## config.mk

```make
export PLATFORM = asap7
export DESIGN_NAME = serial_tx_arbiter
export DESIGN_NICKNAME = d
export VERILOG_FILES = /design/src/rtl/serial_pkg.sv /design/src/rtl/serial_tx_arbiter.sv
export SDC_FILE = /design/constraint.sdc
export NUM_CORES = 1
export LEC_CHECK = 0
export BUFFER_PORTS_ARGS = -buffer_cell BUFx2_ASAP7_75t_R
export CELL_PAD_IN_SITES_DETAIL_PLACEMENT = 0
export CELL_PAD_IN_SITES_GLOBAL_PLACEMENT = 1
export CORE_MARGIN = 1
export CORE_UTILIZATION = 44
export CORNER = TC
export DETAILED_ROUTE_END_ITERATION = 6
export PLACE_DENSITY_LB_ADDON = 0.1
export RECOVER_POWER = 25
export SETUP_SLACK_MARGIN = 50.0
export SLEW_MARGIN = 5
export SYNTH_ARGS = -nofsm -noshare
export SYNTH_HDL_FRONTEND = slang
export SYNTH_SLANG_ARGS = --single-unit
```

## constraint.sdc

```tcl
# times in ps, capacitances in fF
create_clock -name clock -period 460 [get_ports clock]
set_input_delay 92 -clock clock [delete_from_list [all_inputs] [get_ports clock]]
set_output_delay 92 -clock clock [all_outputs]
set_load 3 [all_outputs]
```

## src/rtl/serial_pkg.sv

```systemverilog
// -----------------------------------------------------------------------------
// serial_pkg
//
// Shared definitions for the serial transmit path:
//   EOL_DEFAULT           - default end-of-line byte that releases a line lock
//   LOCK_TIMEOUT_DEFAULT  - default idle-owner cycles before a forced release
//   arb_state_t           - arbiter state encoding (ARB_IDLE / ARB_LOCKED)
//   req_idx_t             - requester index (REQ_CPU = 0, REQ_DEBUG = 1)
//   rr_pick()             - round-robin grant decision for the two requesters
//   idle_cnt_width()      - width of the idle counter for a given timeout
// -----------------------------------------------------------------------------
package serial_pkg;

  localparam logic [7:0] EOL_DEFAULT          = 8'h0A;
  localparam int         LOCK_TIMEOUT_DEFAULT = 255;

  typedef enum logic {
    ARB_IDLE   = 1'b0,
    ARB_LOCKED = 1'b1
  } arb_state_t;

  typedef logic [0:0] req_idx_t;

  localparam req_idx_t REQ_CPU   = 1'b0;
  localparam req_idx_t REQ_DEBUG = 1'b1;

  // A tie goes to whichever requester did not hold the port last; otherwise
  // the only valid requester wins.
  function automatic req_idx_t rr_pick(input logic v0, input logic v1,
                                       input req_idx_t last);
    if (v0 && v1) begin
      return ~last;
    end else if (v1) begin
      return REQ_DEBUG;
    end
    return REQ_CPU;
  endfunction

  // A disabled timeout (0) still gets a 1-bit counter so the vector is legal.
  function automatic int idle_cnt_width(input int timeout);
    if (timeout < 1) begin
      return 1;
    end
    return $clog2(timeout + 1);
  endfunction

endpackage

```

## src/rtl/serial_tx_arbiter.sv

```systemverilog
// -----------------------------------------------------------------------------
// serial_tx_arbiter
//
// Shares the single byte-wide serial transmit port between the CPU serial
// store path (requester 0) and the debug/trace monitor (requester 1). Once a
// requester is granted, the port stays locked to it until it sends EOL_CHAR,
// so text lines never interleave. An owner that stops presenting bytes for
// LOCK_TIMEOUT locked cycles loses the lock (0 disables the timeout). A
// one-entry output register drives the sink under serial_ready_in backpressure.
//
// Handshake: every byte interface here is valid/ready. A byte moves on a
// rising edge where valid and ready are both 1; a source holds valid and data
// stable until that happens. serial_wren_out/serial_ready_in follow the same
// rule, with serial_wren_out as the valid.
//
// Parameters:
//   EOL_CHAR      - byte that ends a line and releases the lock
//   LOCK_TIMEOUT  - idle-owner cycles before a forced release, 0 = never
//
// Ports:
//   clock            in   rising-edge clock
//   reset            in   synchronous, active-high
//   req0_data        in   [7:0] requester 0 byte
//   req0_valid       in   requester 0 byte available
//   req0_ready       out  requester 0 byte accepted this cycle when valid
//   req1_data        in   [7:0] requester 1 byte
//   req1_valid       in   requester 1 byte available
//   req1_ready       out  requester 1 byte accepted this cycle when valid
//   serial_ready_in  in   sink can take a byte this cycle
//   serial_out       out  [7:0] byte to the sink
//   serial_wren_out  out  serial_out valid
//   owner            out  current/last grant index
//   locked           out  port locked to owner (doubles as the FSM state view)
// -----------------------------------------------------------------------------
module serial_tx_arbiter
  import serial_pkg::*;
#(
  parameter logic [7:0] EOL_CHAR     = EOL_DEFAULT,
  parameter int         LOCK_TIMEOUT = LOCK_TIMEOUT_DEFAULT
) (
  input  logic       clock,
  input  logic       reset,
  input  logic [7:0] req0_data,
  input  logic       req0_valid,
  output logic       req0_ready,
  input  logic [7:0] req1_data,
  input  logic       req1_valid,
  output logic       req1_ready,
  input  logic       serial_ready_in,
  output logic [7:0] serial_out,
  output logic       serial_wren_out,
  output logic       owner,
  output logic       locked
);

  localparam int CNT_W = idle_cnt_width(LOCK_TIMEOUT);

  // Value the idle counter holds during the last idle cycle before release;
  // the release edge is the one on which the count would reach LOCK_TIMEOUT.
  localparam logic [CNT_W-1:0] TO_LAST =
    CNT_W'((LOCK_TIMEOUT > 0) ? (LOCK_TIMEOUT - 1) : 0);
  localparam logic [CNT_W-1:0] CNT_ONE = CNT_W'(1);

  arb_state_t       state;
  req_idx_t         owner_q;
  req_idx_t         rr_last;
  logic [CNT_W-1:0] idle_cnt;
  logic             out_valid;
  logic [7:0]       out_data;

  logic             is_locked;
  logic             can_load;
  logic             owner_valid;
  logic [7:0]       owner_data;
  logic             xfer;
  logic             drain;
  logic             timeout_hit;

  assign is_locked   = (state == ARB_LOCKED);

  // The output register can take a new byte if it is empty or is being
  // drained on this same edge; this is the only path from serial_ready_in
  // to the requester readies.
  assign can_load    = !out_valid || serial_ready_in;

  assign owner_valid = (owner_q == REQ_DEBUG) ? req1_valid : req0_valid;
  assign owner_data  = (owner_q == REQ_DEBUG) ? req1_data  : req0_data;

  assign req0_ready  = is_locked && (owner_q == REQ_CPU)   && can_load;
  assign req1_ready  = is_locked && (owner_q == REQ_DEBUG) && can_load;

  assign xfer        = is_locked && owner_valid && can_load;
  assign drain       = out_valid && serial_ready_in;
  assign timeout_hit = (LOCK_TIMEOUT != 0) && (idle_cnt == TO_LAST);

  assign serial_out      = out_data;
  assign serial_wren_out = out_valid;
  assign owner           = owner_q;
  assign locked          = is_locked;

  always_ff @(posedge clock) begin
    if (reset) begin
      state     <= ARB_IDLE;
      owner_q   <= REQ_CPU;
      rr_last   <= REQ_DEBUG;
      idle_cnt  <= '0;
      out_valid <= 1'b0;
      out_data  <= 8'h00;
    end else begin
      // Output register. A release never flushes it; the buffered byte
      // leaves on its own once the sink is ready.
      if (xfer) begin
        out_data  <= owner_data;
        out_valid <= 1'b1;
      end else if (drain) begin
        out_valid <= 1'b0;
      end

      case (state)
        ARB_IDLE: begin
          // No byte is accepted in IDLE; the grant takes effect next cycle.
          if (req0_valid || req1_valid) begin
            state    <= ARB_LOCKED;
            owner_q  <= rr_pick(req0_valid, req1_valid, rr_last);
            idle_cnt <= '0;
          end
        end

        ARB_LOCKED: begin
          if (xfer) begin
            idle_cnt <= '0;
            if (owner_data == EOL_CHAR) begin
              state   <= ARB_IDLE;
              rr_last <= owner_q;
            end
          end else if (!owner_valid) begin
            // Only an owner with nothing to send counts as idle; a byte held
            // back by a stalled sink leaves the counter alone.
            if (timeout_hit) begin
              state    <= ARB_IDLE;
              rr_last  <= owner_q;
              idle_cnt <= '0;
            end else if (LOCK_TIMEOUT != 0) begin
              idle_cnt <= idle_cnt + CNT_ONE;
            end
          end
        end

        default: begin
          state <= ARB_IDLE;
        end
      endcase
    end
  end

endmodule
```

**After elaboration in Yosys (flattened, before gate mapping)**

Cells that the tools add are included.

- Bits in registers: 20
- Input port bits: 21
- Output and inout bits: 13
- Word-level logic and storage cells: 59

- $add $sub $neg: 1
- Equal/unequal tests: 6
- Mux-type cells: 27
- Bitwise gates (word level): 3
- Reductions and logical operators: 16

Operators with widths:

| cell | count |
|---|---|
| 8-bit 2-to-1 mux | 5 |
| 1-bit 2-to-1 mux | 20 |
| 8-bit case mux with 2 select lines | 1 |
| 8-bit by 1-bit adder with 8-bit output (second input constant) | 1 |
| 8-bit by 4-bit == test with 1-bit output (second input constant) | 1 |
| 8-bit == test (second input constant) | 1 |
| 1-bit logical AND | 8 |
| 2-bit by 1-bit != test with 1-bit output (second input constant) | 2 |
| 2-bit AND reduction | 2 |
| 4-bit AND reduction | 1 |
| 2-bit nonzero test | 2 |
| 3-bit by 2-bit != test with 1-bit output (second input constant) | 1 |
| 1-bit NOT | 3 |
| 1-bit logical OR | 2 |
| 2-bit != test (second input constant) | 1 |
| 1-bit case mux with 2 select lines | 1 |
| 1-bit logical NOT | 1 |

**Logic depth before layout (Yosys ltp)**

Gate-level depths: netlist of run 1.

- Word-level depth: 6
- Gate-level depth with buffers: 7
- Gate-level depth less buffers: 5

**Worst setup path after synthesis of run 1**

OpenSTA, ideal clock, no wires.

- Path kind: reg-to-reg
- From: reg idle_cnt[1]
- To: reg idle_cnt[2]
- Library setup time: 6.8 ps
- Data arrival time: 269.1 ps
- Required time: 453.2 ps
- Path slack: 184.2 ps
- Stages on the path, launching flop included: 6
- Buffers on the path: 0
- Path through: DFFHQNx1 > OR3x2 > OR5x1 > OA211x2 > OA21x2 > OA211x2

- Longest elaborated chain between the ends: 5
- Elaborated cells between the ends (all ways): 6

RTL lines:

| element | line | source |
|---|---|---|
| start, declared | serial_tx_arbiter.sv:67 | `logic [CNT_W-1:0] idle_cnt;` |
| start signal, assigned | serial_tx_arbiter.sv:144 | `idle_cnt <= idle_cnt + CNT_ONE;` |
| 8-bit by 1-bit adder with 8-bit output / 8-bit == test (equally long branches) | serial_tx_arbiter.sv:144, serial_tx_arbiter.sv:94 |  |
| 8-bit 2-to-1 mux * | serial_tx_arbiter.sv:139 | `if (timeout_hit) begin` |
| 8-bit 2-to-1 mux * | serial_tx_arbiter.sv:136 | `end else if (!owner_valid) begin` |
| 8-bit 2-to-1 mux * | serial_tx_arbiter.sv:130 | `if (xfer) begin` |
| 8-bit case mux with 2 select lines * | serial_tx_arbiter.sv:119 | `case (state)` |

Mark *: on every way between the ends. The rest lies on a longest branch, timed or not. The select of a mux whose other input is x is not followed.
A chain may end at the register's enable or synchronous reset.

**Worst setup path in the final report of run 1**

- From: reg owner_q (netlist: owner)
- To: out owner

RTL lines:

| element | line | source |
|---|---|---|
| start, declared | serial_tx_arbiter.sv:65 | `req_idx_t owner_q;` |
| start signal, assigned | serial_tx_arbiter.sv:124 | `owner_q <= rr_pick(req0_valid, req1_valid, rr_last);` |
| end, declared | serial_tx_arbiter.sv:52 | `output logic owner,` |

No word-level cell between the ends.

==> results of run 1 <==
[power by group]
part	total (mW)	switching (mW)	leakage (nW)	internal [mW]
Clock	0.0247	0.0170	0.281	0.00769
Combinational	0.0282	0.0141	12.9	0.0141
Sequential	0.0561	0.00191	4.44	0.0542
[worst min-delay path by stage]
| stage | startpoint | slack, ps | end | cells past startpoint |
|---|---|---|---|---|
| detailed placement | idle_cnt[0]$_SDFFE_PP0P_ | 69 | idle_cnt[0]$_SDFFE_PP0P_ | 2 |
| global route | idle_cnt[0]$_SDFFE_PP0P_ | 70 | idle_cnt[0]$_SDFFE_PP0P_ | 2 |
| finish | idle_cnt[0]$_SDFFE_PP0P_ | 68 | idle_cnt[0]$_SDFFE_PP0P_ | 2 |
| CTS | idle_cnt[0]$_SDFFE_PP0P_ | 68 | idle_cnt[0]$_SDFFE_PP0P_ | 2 |
| floorplan | idle_cnt[0]$_SDFFE_PP0P_ | 67 | idle_cnt[0]$_SDFFE_PP0P_ | 2 |
| global placement | idle_cnt[0]$_SDFFE_PP0P_ | 70 | idle_cnt[0]$_SDFFE_PP0P_ | 2 |
[flip-flops by register name, summed over array words and instances (netlist names)]
signal / count
idle_cnt: 8
rr_last: 1
serial_wren_out: 1
serial_out: 8
owner: 1
locked: 1
[metal layers]
metal,wire [µm],vias up,track usage (%)
M5,23,0,3.24
M4,32,21,2.24
M6,0,0,0
M2,140,688,14.0
M3,149,70,11.3
M1,-,567,-
M7,0,-,0
[critical path: cells and delay by family (launching register included)]
kind | cells | cell delay, ps
flops | 1 | 103
buf+inv | 3 | 100
[placed cells by master (no fill, tap or decap), drive strengths merged]
| cell | n |
|---|---|
| NOR2 | 5 |
| OA21 | 5 |
| OAI21 | 3 |
| AO211 | 1 |
| OA211 | 13 |
| AND2 | 13 |
| AO21 | 19 |
| AO221 | 1 |
| AND3 | 6 |
| NAND2 | 6 |
| OR2 | 3 |
| XNOR2 | 1 |
| NOR3 | 1 |
| OR3 | 11 |
| DFFHQN | 20 |
| AO31 | 3 |
| OR5 | 1 |
| AOI21 | 2 |
| AOI221 | 1 |
| INV | 22 |
| BUF | 37 |
| OR4 | 3 |
[through the flow]
| step | util, % | total power, mW | std cells | setup WS, ps | area (µm²) |
|---|---|---|---|---|---|
| after global routing | 54.2 | 0.112 | 223 | 104 | 21.1 |
| after detailed placement | 53.5 | 0.0868 | 219 | 126 | 20.8 |
| after floorplan | - | 0.0798 | 147 | 184 | 17.7 |
| after global placement | 53.5 | 0.0867 | 219 | 129 | 20.8 |
| after CTS | 54.2 | 0.110 | 223 | 119 | 21.1 |
| final | 54.2 | 0.109 | 223 | 117 | 21.1 |
[logic make-up (layout without fill, tap and decap cells)]
family                 count (synthesis)  count (layout)  share of synthesized area (%)
AO/OA/AOI/OAI                         48              48                           31.4
XOR/XNOR                               1               1                          0.908
AND/OR/NAND/NOR                       49              49                           25.4
buffers and inverters                 29              59                           9.24
flip-flops                            20              20                           33.0
[final cells by class]
class / count / area (µm²)
fill: 228 / 17.8
tap: 46 / 1.34
clock inverter: 1 / 0.0729
timing repair buffer: 34 / 2.48
clock buffer: 3 / 0.219
sequential: 20 / 5.83
inverter: 21 / 0.933
multi-input combinational: 98 / 10.2
==> summary.txt, run 1 <==
Critical path
  • Worst setup path class: flop to primary output
  • Slowest CP cell: DFFHQNx1
  • Startpoint Class: flop
  • Cells along the critical path: INVx1, BUFx2, BUFx2
  • CP endpoint kind: primary output
  • Req. time, crit path: 368 ps
  • Reg2reg end: idle_cnt[7]$_SDFFE_PP0P_
  • R2r startpoint: owner$_SDFFE_PP0P_
  • Crit path from: owner$_SDFFE_PP0P_
  • R2r setup slk: 126 ps
  • Reg2Reg Depth: 5
  • Critical Path Max Stage Delay: 103 ps
  • Most used cell, CP: BUFx2
  • CP endpoint: owner
  • Critical Path Fanout Max: 16
  • Data arrival, critical path: 251 ps

Drt
  • WL final: 345 µm
  • DRC: 0
  • Vias: 1,346
  • DR WL/cell: 1.55 µm
  • Via/cell ratio: 6.04
  • Post-DRT Antenna Nets: 0
  • Initial DRC Count: 31
  • TritonRoute pass-1 iters: 2

Min path
  • Worst min-delay path category: flop to flop

Placed design
  • DP HPWL: 277 µm
  • Routability congestion estimate: 0.493
  • PortBufs: 33

Floorplanning
  • Core area: 38.9 µm²
  • DIE WIDTH: 8.34 µm
  • Die height: 8.34 µm
  • Starting density of the core: 45.4%
  • FP Rows: 23
  • Die ar.: 69.5 µm²
  • I/O pin cnt: 34

Yosys
  • Share of the synthesized area in the top cell type: 33.0%
  • Syn Nets: 168
  • Gate count of the mapped netlist: 147
  • Yosys reg bits: 20
  • Top_reg_cell synth: DFFHQNx1
  • Asr flop ratio synth: 0%
  • Top post-synthesis cells by area: DFFHQNx1 33%, AO21x1 9.4%, OA211x2 8.6%
  • Post-synth top cells: 20 x DFFHQNx1, 20 x INVx1, 19 x AO21x1
  • Yosys cell types: 28
  • Synth warn: 1
  • Yosys top cell by area: DFFHQNx1
  • Post-Syn Area: 17.7 µm²
  • Sequential area share after synthesis: 33.0%
  • Mean post-synth cell area: 0.120 µm²

STA
  • Relative max-transition margin: 66.1%
  • WHS: 68.4 ps
  • Slew Viols, Final: 0
  • Final Cycle Share: 74.5%
  • Min cycle time layout: 343 ps
  • Final Hold Fails: 0
  • Setup-failing EPs final: 0
  • Total negative slack: 0 ps
  • Unrepaired setup endpoints after global routing: no
  • Clk_skew: 4.20 ps
  • Worst Tran Pin Value: 109 ps
  • Fmax: 2920 MHz

Clocking
  • Post-CTS setup buffers: 0
  • Root buf cell: BUFx2
  • Clock Path Buffers: 2
  • Cts bufs inserted: 3
  • Htree depth: 1
  • Worst-Skew Late Latency: 48 ps
  • Post_cts resized: 0
  • CTS clk-pin slew, worst paths: 38 ps
  • CTS sink cnt: 20
  • CTS tree: done
  • CTS Hold Buffers Added: 0

Power and ir drop
  • Max IR drop VDD: 0.00158 V
  • Pleak: 17.6 nW
  • Pwr per Cell Area: 5170 mW/mm²

Global routing
  • GR Overflow Total: 0
  • First-pass GRT wire length: 547 µm
  • Largest net degree at the start of global routing: 17
  • Gr usage total: 6.25%
  • Number of global-route vias before repair: 1,326

Cells and area
  • Number of nets in the layout: 199
  • Antenna diodes: 0
  • Ratio of cells with drive above 1 in the final layout: 45.2%
  • Area grow syn2layout: 19.3%

Run
  • Max_cap viols: 0

Status
  • Status: finished, final reports clean
(Power assumes the default switching activity.)
==> inputs of run 2 (changes only) <==
Settings changed: CORE_UTILIZATION 44 to 41.
Clock period 460 ps to 350 ps, I/O delays scaled along.
==> summary.txt, run 2 (synthesized netlist as in run 1, its figures left out) <==
Status
  • Status: finished, final reports clean

Cells and area
  • Area grow syn2layout: 23.5%
  • Most common cell after layout, fill and taps aside: BUFx2
  • Ratio of cells with drive above 1 in the final layout: 47.8%
  • Antenna diodes: 0
  • Fin cells: 232
  • Core Util, Final: 51.5%
  • Most frequent cells in the layout: 36 x BUFx2, 20 x INVx1, 20 x DFFHQNx1
  • Number of nets in the layout: 206

Critical path
  • Critical Path Max Stage Delay: 72 ps
  • CP endpoint kind: flop
  • WP buf/inv: 0
  • Cell family with most CP delay: compound AO/OA/AOI/OAI gates
  • Data arrival, critical path: 345 ps
  • Most used cell, CP: OA211x2
  • Worst setup path class: flop to flop
  • Critical Path Fanout Max: 8
  • Req. time, crit path: 402 ps
  • Slowest CP cell: DFFHQNx1
  • Startpoint Class: flop
  • Cells along the critical path: OR3x2, OR5x1, OA211x2, OA21x2, OA211x2

STA
  • Fmax: 3410 MHz
  • Clk_skew: 4.77 ps
  • Unrepaired setup endpoints after global routing: no
  • Min cycle time layout: 293 ps
  • Final Cycle Share: 83.8%
  • Total negative slack: 0 ps
  • Slew Viols, Final: 0
  • Worst Tran Pin Value: 91.1 ps
  • Setup-failing EPs final: 0
  • Relative max-transition margin: 71.5%
  • Final Hold Fails: 0

Global routing
  • Number of global-route vias before repair: 1,377
  • M3 Use GR: 11.0%
  • GR Layer Usage M4: 1.70%
  • Global Route M2 Usage: 13.6%
  • First-pass GRT wire length: 580 µm
  • Largest net degree at the start of global routing: 16
  • Global routing's busiest layer: M2
  • Gr usage total: 5.96%
  • GR Overflow Total: 0

Min path
  • Worst min-delay path category: input pin to flop

Power and ir drop
  • Pleak: 18.5 nW
  • Max IR drop VDD: 0.00143 V
  • Pwr per Cell Area: 6690 mW/mm²
  • Total power: 0.146 mW

Run
  • Max_cap viols: 0

Placed design
  • Routability congestion estimate: 0.500
  • DP HPWL: 283 µm
  • Placed Instances: 223
  • PortBufs: 33

Clocking
  • Root buf cell: BUFx2
  • CTS sink cnt: 20
  • Cts bufs inserted: 3
  • Htree depth: 1
  • Worst-Skew Late Latency: 48 ps
  • CTS tree: done
  • CTS clk-pin slew, worst paths: 38 ps
  • Clock Path Buffers: 2

Floorplanning
  • DIE WIDTH: 8.57 µm
  • I/O pin cnt: 34
  • Die ar.: 73.4 µm²
  • Starting density of the core: 41.7%
  • Die height: 8.57 µm
  • Core area: 42.3 µm²
  • FP Rows: 24

Drt
  • WL M2: 149 µm
  • DR WL/cell: 1.52 µm
  • TritonRoute pass-1 iters: 3
  • Vias: 1,405
  • M4 WL: 22 µm
  • Initial DRC Count: 23
  • DRC: 0
  • Detail Route M3 WL: 161 µm
  • WL final: 352 µm
  • Post-DRT Antenna Nets: 0
  • Via/cell ratio: 6.06
## run 2: final timing paths
| kind | slack [ps] | depth (start not counted) | to | from |
|---|---|---|---|---|
| setup / recovery | 57 | 5 | idle_cnt[2]$_SDFFE_PP0P_ | idle_cnt[1]$_SDFFE_PP0P_ |
| hold reg to reg | 69 | 2 | idle_cnt[0]$_SDFFE_PP0P_ | idle_cnt[0]$_SDFFE_PP0P_ |
| setup reg to reg | 57 | 5 | idle_cnt[2]$_SDFFE_PP0P_ | idle_cnt[1]$_SDFFE_PP0P_ |
| hold / removal | 67 | 3 | serial_out[6]$_SDFFE_PP0P_ | req1_data[6] |
## run 2: cell type report
cell class	instances	area, µm²
Fill cell	247	20.5
Multi-Input combinational cell	98	10.3
Sequential cell	20	5.83
Timing Repair Buffer	41	3.11
Tap cell	48	1.40
Inverter	21	0.933
Clock buffer	3	0.219
Clock inverter	1	0.0729
## run 2: layer usage
layer  vias to the layer above  share of wire (%)
M4                          23                6.3
M7                           -                  0
M2                         736                 42
M1                         581                  -
M6                           0                  0
M5                           0                5.4
M3                          65                 46
## run 2: power breakdown
group	switching [mW]	total, mW	internal, mW
Combinational	0.0197	0.0404	0.0207
Sequential	0.00185	0.0731	0.0712
Clock	0.0224	0.0325	0.0101
Total	0.0440	0.146	0.102
## run 2: repair_timing
action,CTS,global route
hold buffers,0,0
setup buffers,1,4
hold endpoints to repair,0,0
gates resized for setup,2,0
setup endpoints to repair,1,1
## run 2: metrics by stage
stage,hold slack [ps],setup slack [ps],cell area [µm²]
2_1_floorplan,66.9,74.2,17.7
3_3_place_gp,72.8,66.0,21.0
3_5_place_dp,70.8,60.4,21.0
4_1_cts,67.5,54.1,21.5
5_1_grt,66.3,49.4,21.8
6_report,67.3,56.7,21.8
## run 2: tightest hold or removal path: stages
cell,delay [ps]
BUFx2,16
AO21x1,19
OA211x2,30
==> inputs of run 3 (changes only) <==
Settings changed: ABC_AREA set to 1.
Clock period 350 ps to 290 ps, I/O delays scaled along.
==> summary.txt, run 3 <==
STA
  • Clk_skew: 4.64 ps
  • Fmax: 3760 MHz
  • Min cycle time layout: 266 ps
  • Relative max-transition margin: 84.6%
  • Worst Tran Pin Value: 49.4 ps
  • Final Cycle Share: 91.7%
  • Final Hold Fails: 0
  • Unrepaired setup endpoints after global routing: yes
  • Setup-failing EPs final: 0
  • Slew Viols, Final: 0
  • Total negative slack: 0 ps

Critical path
  • Reg2reg end: idle_cnt[6]$_SDFFE_PP0P_
  • Startpoint Class: flop
  • Req. time, crit path: 325 ps
  • R2r setup slk: 24 ps
  • WP buf/inv: 3
  • Data arrival, critical path: 301 ps
  • Worst setup path class: flop to flop
  • Critical Path Fanout Max: 8
  • CP endpoint kind: flop
  • Cell family with most CP delay: compound AO/OA/AOI/OAI gates
  • Most used cell, CP: OAI21x1
  • Cells along the critical path: BUFx3, OAI21x1, NAND2x1, OAI21x1, INVx2, AOI21x1, BUFx6f, OAI21x1, AOI21x1
  • Slowest CP cell: DFFHQNx2
  • R2r startpoint: owner$_SDFFE_PP0P_
  • Critical Path Max Stage Delay: 74 ps
  • Reg2Reg Depth: 9

Yosys
  • Gate count of the mapped netlist: 154
  • Most common cell in the netlist: INVx1
  • Share of the synthesized area in the top cell type: 32.7%
  • Sequential area share after synthesis: 32.7%
  • Synth warn: 1
  • Yosys reg bits: 20
  • Yosys cell types: 24
  • Syn Nets: 175
  • Yosys top cell by area: DFFHQNx1
  • Top post-synthesis cells by area: DFFHQNx1 33%, NAND2x1 9.3%, NOR2x1 9.3%
  • Asr flop ratio synth: 0%
  • Post-Syn Area: 17.8 µm²
  • Post-synth top cells: 28 x INVx1, 20 x DFFHQNx1, 19 x NAND2x1, 19 x NOR2x1, 12 x AOI21x1
  • Top_reg_cell synth: DFFHQNx1
  • Mean post-synth cell area: 0.116 µm²

Drt
  • Initial DRC Count: 14
  • M4 WL: 17 µm
  • WL final: 322 µm
  • WL M2: 130 µm
  • TritonRoute pass-1 iters: 2
  • DRC: 0
  • Post-DRT Antenna Nets: 0
  • Detail Route M3 WL: 155 µm
  • Vias: 1,338
  • DR WL/cell: 1.28 µm
  • Max layer used: M5
  • Via/cell ratio: 5.33

Cells and area
  • Fin cells: 251
  • Most common cell after layout, fill and taps aside: BUFx2
  • Ratio of cells with drive above 1 in the final layout: 43.3%
  • Number of nets in the layout: 225
  • Antenna diodes: 0
  • Area grow syn2layout: 30.9%
  • Most frequent cells in the layout: 34 x BUFx2, 27 x INVx1, 19 x NOR2x1, 19 x DFFHQNx1, 17 x NAND2x1
  • Fillers: 248

Status
  • Status: finished, final reports clean

Clocking
  • CTS clk-pin slew, worst paths: 37 ps
  • CTS Hold Buffers Added: 0
  • Root buf cell: BUFx2
  • CTS tree: done
  • Htree depth: 1
  • Cts bufs inserted: 3
  • CTS sink cnt: 20
  • Worst-Skew Late Latency: 48 ps
  • Clock Path Buffers: 2

Global routing
  • Largest net degree at the start of global routing: 16
  • Gr usage total: 5.62%
  • GR Overflow Total: 0
  • First-pass GRT wire length: 552 µm
  • Number of global-route vias before repair: 1,350

Power and ir drop
  • Pleak: 20.5 nW
  • Max IR drop VDD: 0.00220 V
  • Pwr per Cell Area: 7800 mW/mm²

Floorplanning
  • I/O pin cnt: 34
  • FP Rows: 24
  • DIE WIDTH: 8.59 µm
  • Core area: 42.3 µm²
  • Die ar.: 73.8 µm²
  • Die height: 8.59 µm
  • Starting density of the core: 42.1%

Placed design
  • DP HPWL: 266 µm
  • Routability congestion estimate: 0.513
  • Placed Instances: 234
  • PortBufs: 33

Min path
  • Cells on Worst Hold Path: 3
  • Min-delay src: reset
  • Worst min-delay path category: input pin to flop
  • Hold path endpoint: rr_last$_SDFFE_PP1P_

Run
  • Max_cap viols: 0
-- run 3: repair_timing --
item / in CTS / in global routing
gates resized for setup: 10 / 4
hold endpoints to repair: 0 / 0
setup buffers: 8 / 5
endpoints found under the setup margin: 13 / 18
pin swaps: 6 / 7
-- run 3: cell families after synthesis --
kind of cell / share of synthesized area, %
and+or+nand+nor: 34.0
buffers and inverters: 11.5
AOI/OAI and AO/OA: 20.8
DFF: 32.7
xor gates and xnor gates: 0.900
-- run 3: final cells by class --
| class | instances | area, µm² | area share, % |
|---|---|---|---|
| Clock buffer | 3 | 0.219 | 0.938 |
| Clock inverter | 1 | 0.0729 | 0.313 |
| Inverter | 32 | 1.59 | 6.81 |
| Multi-Input combinational cell | 98 | 10.1 | 43.3 |
| Sequential cell | 20 | 5.85 | 25.1 |
| Tap cell | 48 | 1.40 | 6.00 |
| Timing Repair Buffer | 49 | 4.10 | 17.6 |
-- run 3: worst max-delay path by stage --
stage                            start                  endpoint  slack [ps]  depth (start not counted)
floorplan           owner$_SDFFE_PP0P_  idle_cnt[2]$_SDFFE_PP0P_          31                          8
global placement            req1_valid  idle_cnt[2]$_SDFFE_PP0P_          16                          8
detailed placement          req1_valid  idle_cnt[2]$_SDFFE_PP0P_          12                          8
CTS                 owner$_SDFFE_PP0P_  idle_cnt[4]$_SDFFE_PP0P_          26                          9
global route        owner$_SDFFE_PP0P_  idle_cnt[7]$_SDFFE_PP0P_          13                          9
finish              owner$_SDFFE_PP0P_  idle_cnt[6]$_SDFFE_PP0P_          24                          9
-- run 3: stage by stage --
| stage | total power [mW] | utilization [%] | hold slack [ps] | setup WS (ps) | instance area (µm²) |
|---|---|---|---|---|---|
| after floorplan | 0.128 | - | 51.4 | 31.3 | 17.8 |
| after global placement | 0.139 | 50.5 | 52.5 | 16.3 | 21.4 |
| after detailed placement | 0.140 | 50.5 | 53.8 | 12.0 | 21.4 |
| after CTS | 0.181 | 53.8 | 36.8 | 25.5 | 22.8 |
| after global routing | 0.187 | 55.1 | 37.3 | 12.6 | 23.3 |
| final | 0.182 | 55.1 | 36.4 | 23.9 | 23.3 |
-- run 3: worst min-delay path: stages --
cell and delay (ps):
BUFx2 24, AOI21x1 12, NAND2x1 9
-- run 3: per-layer routing --
metal,global-route usage [%],vias to the layer above
M4,1.70,22
M7,0,-
M6,0,0
M2,12.2,694
M3,11.0,52
M1,-,570
M5,2.41,0
-- run 3: report_power, final --
part,internal [mW],switching [mW]
Combinational,0.0256,0.0274
Sequential,0.0863,0.00324
Clock,0.0122,0.0271
Total,0.124,0.0577
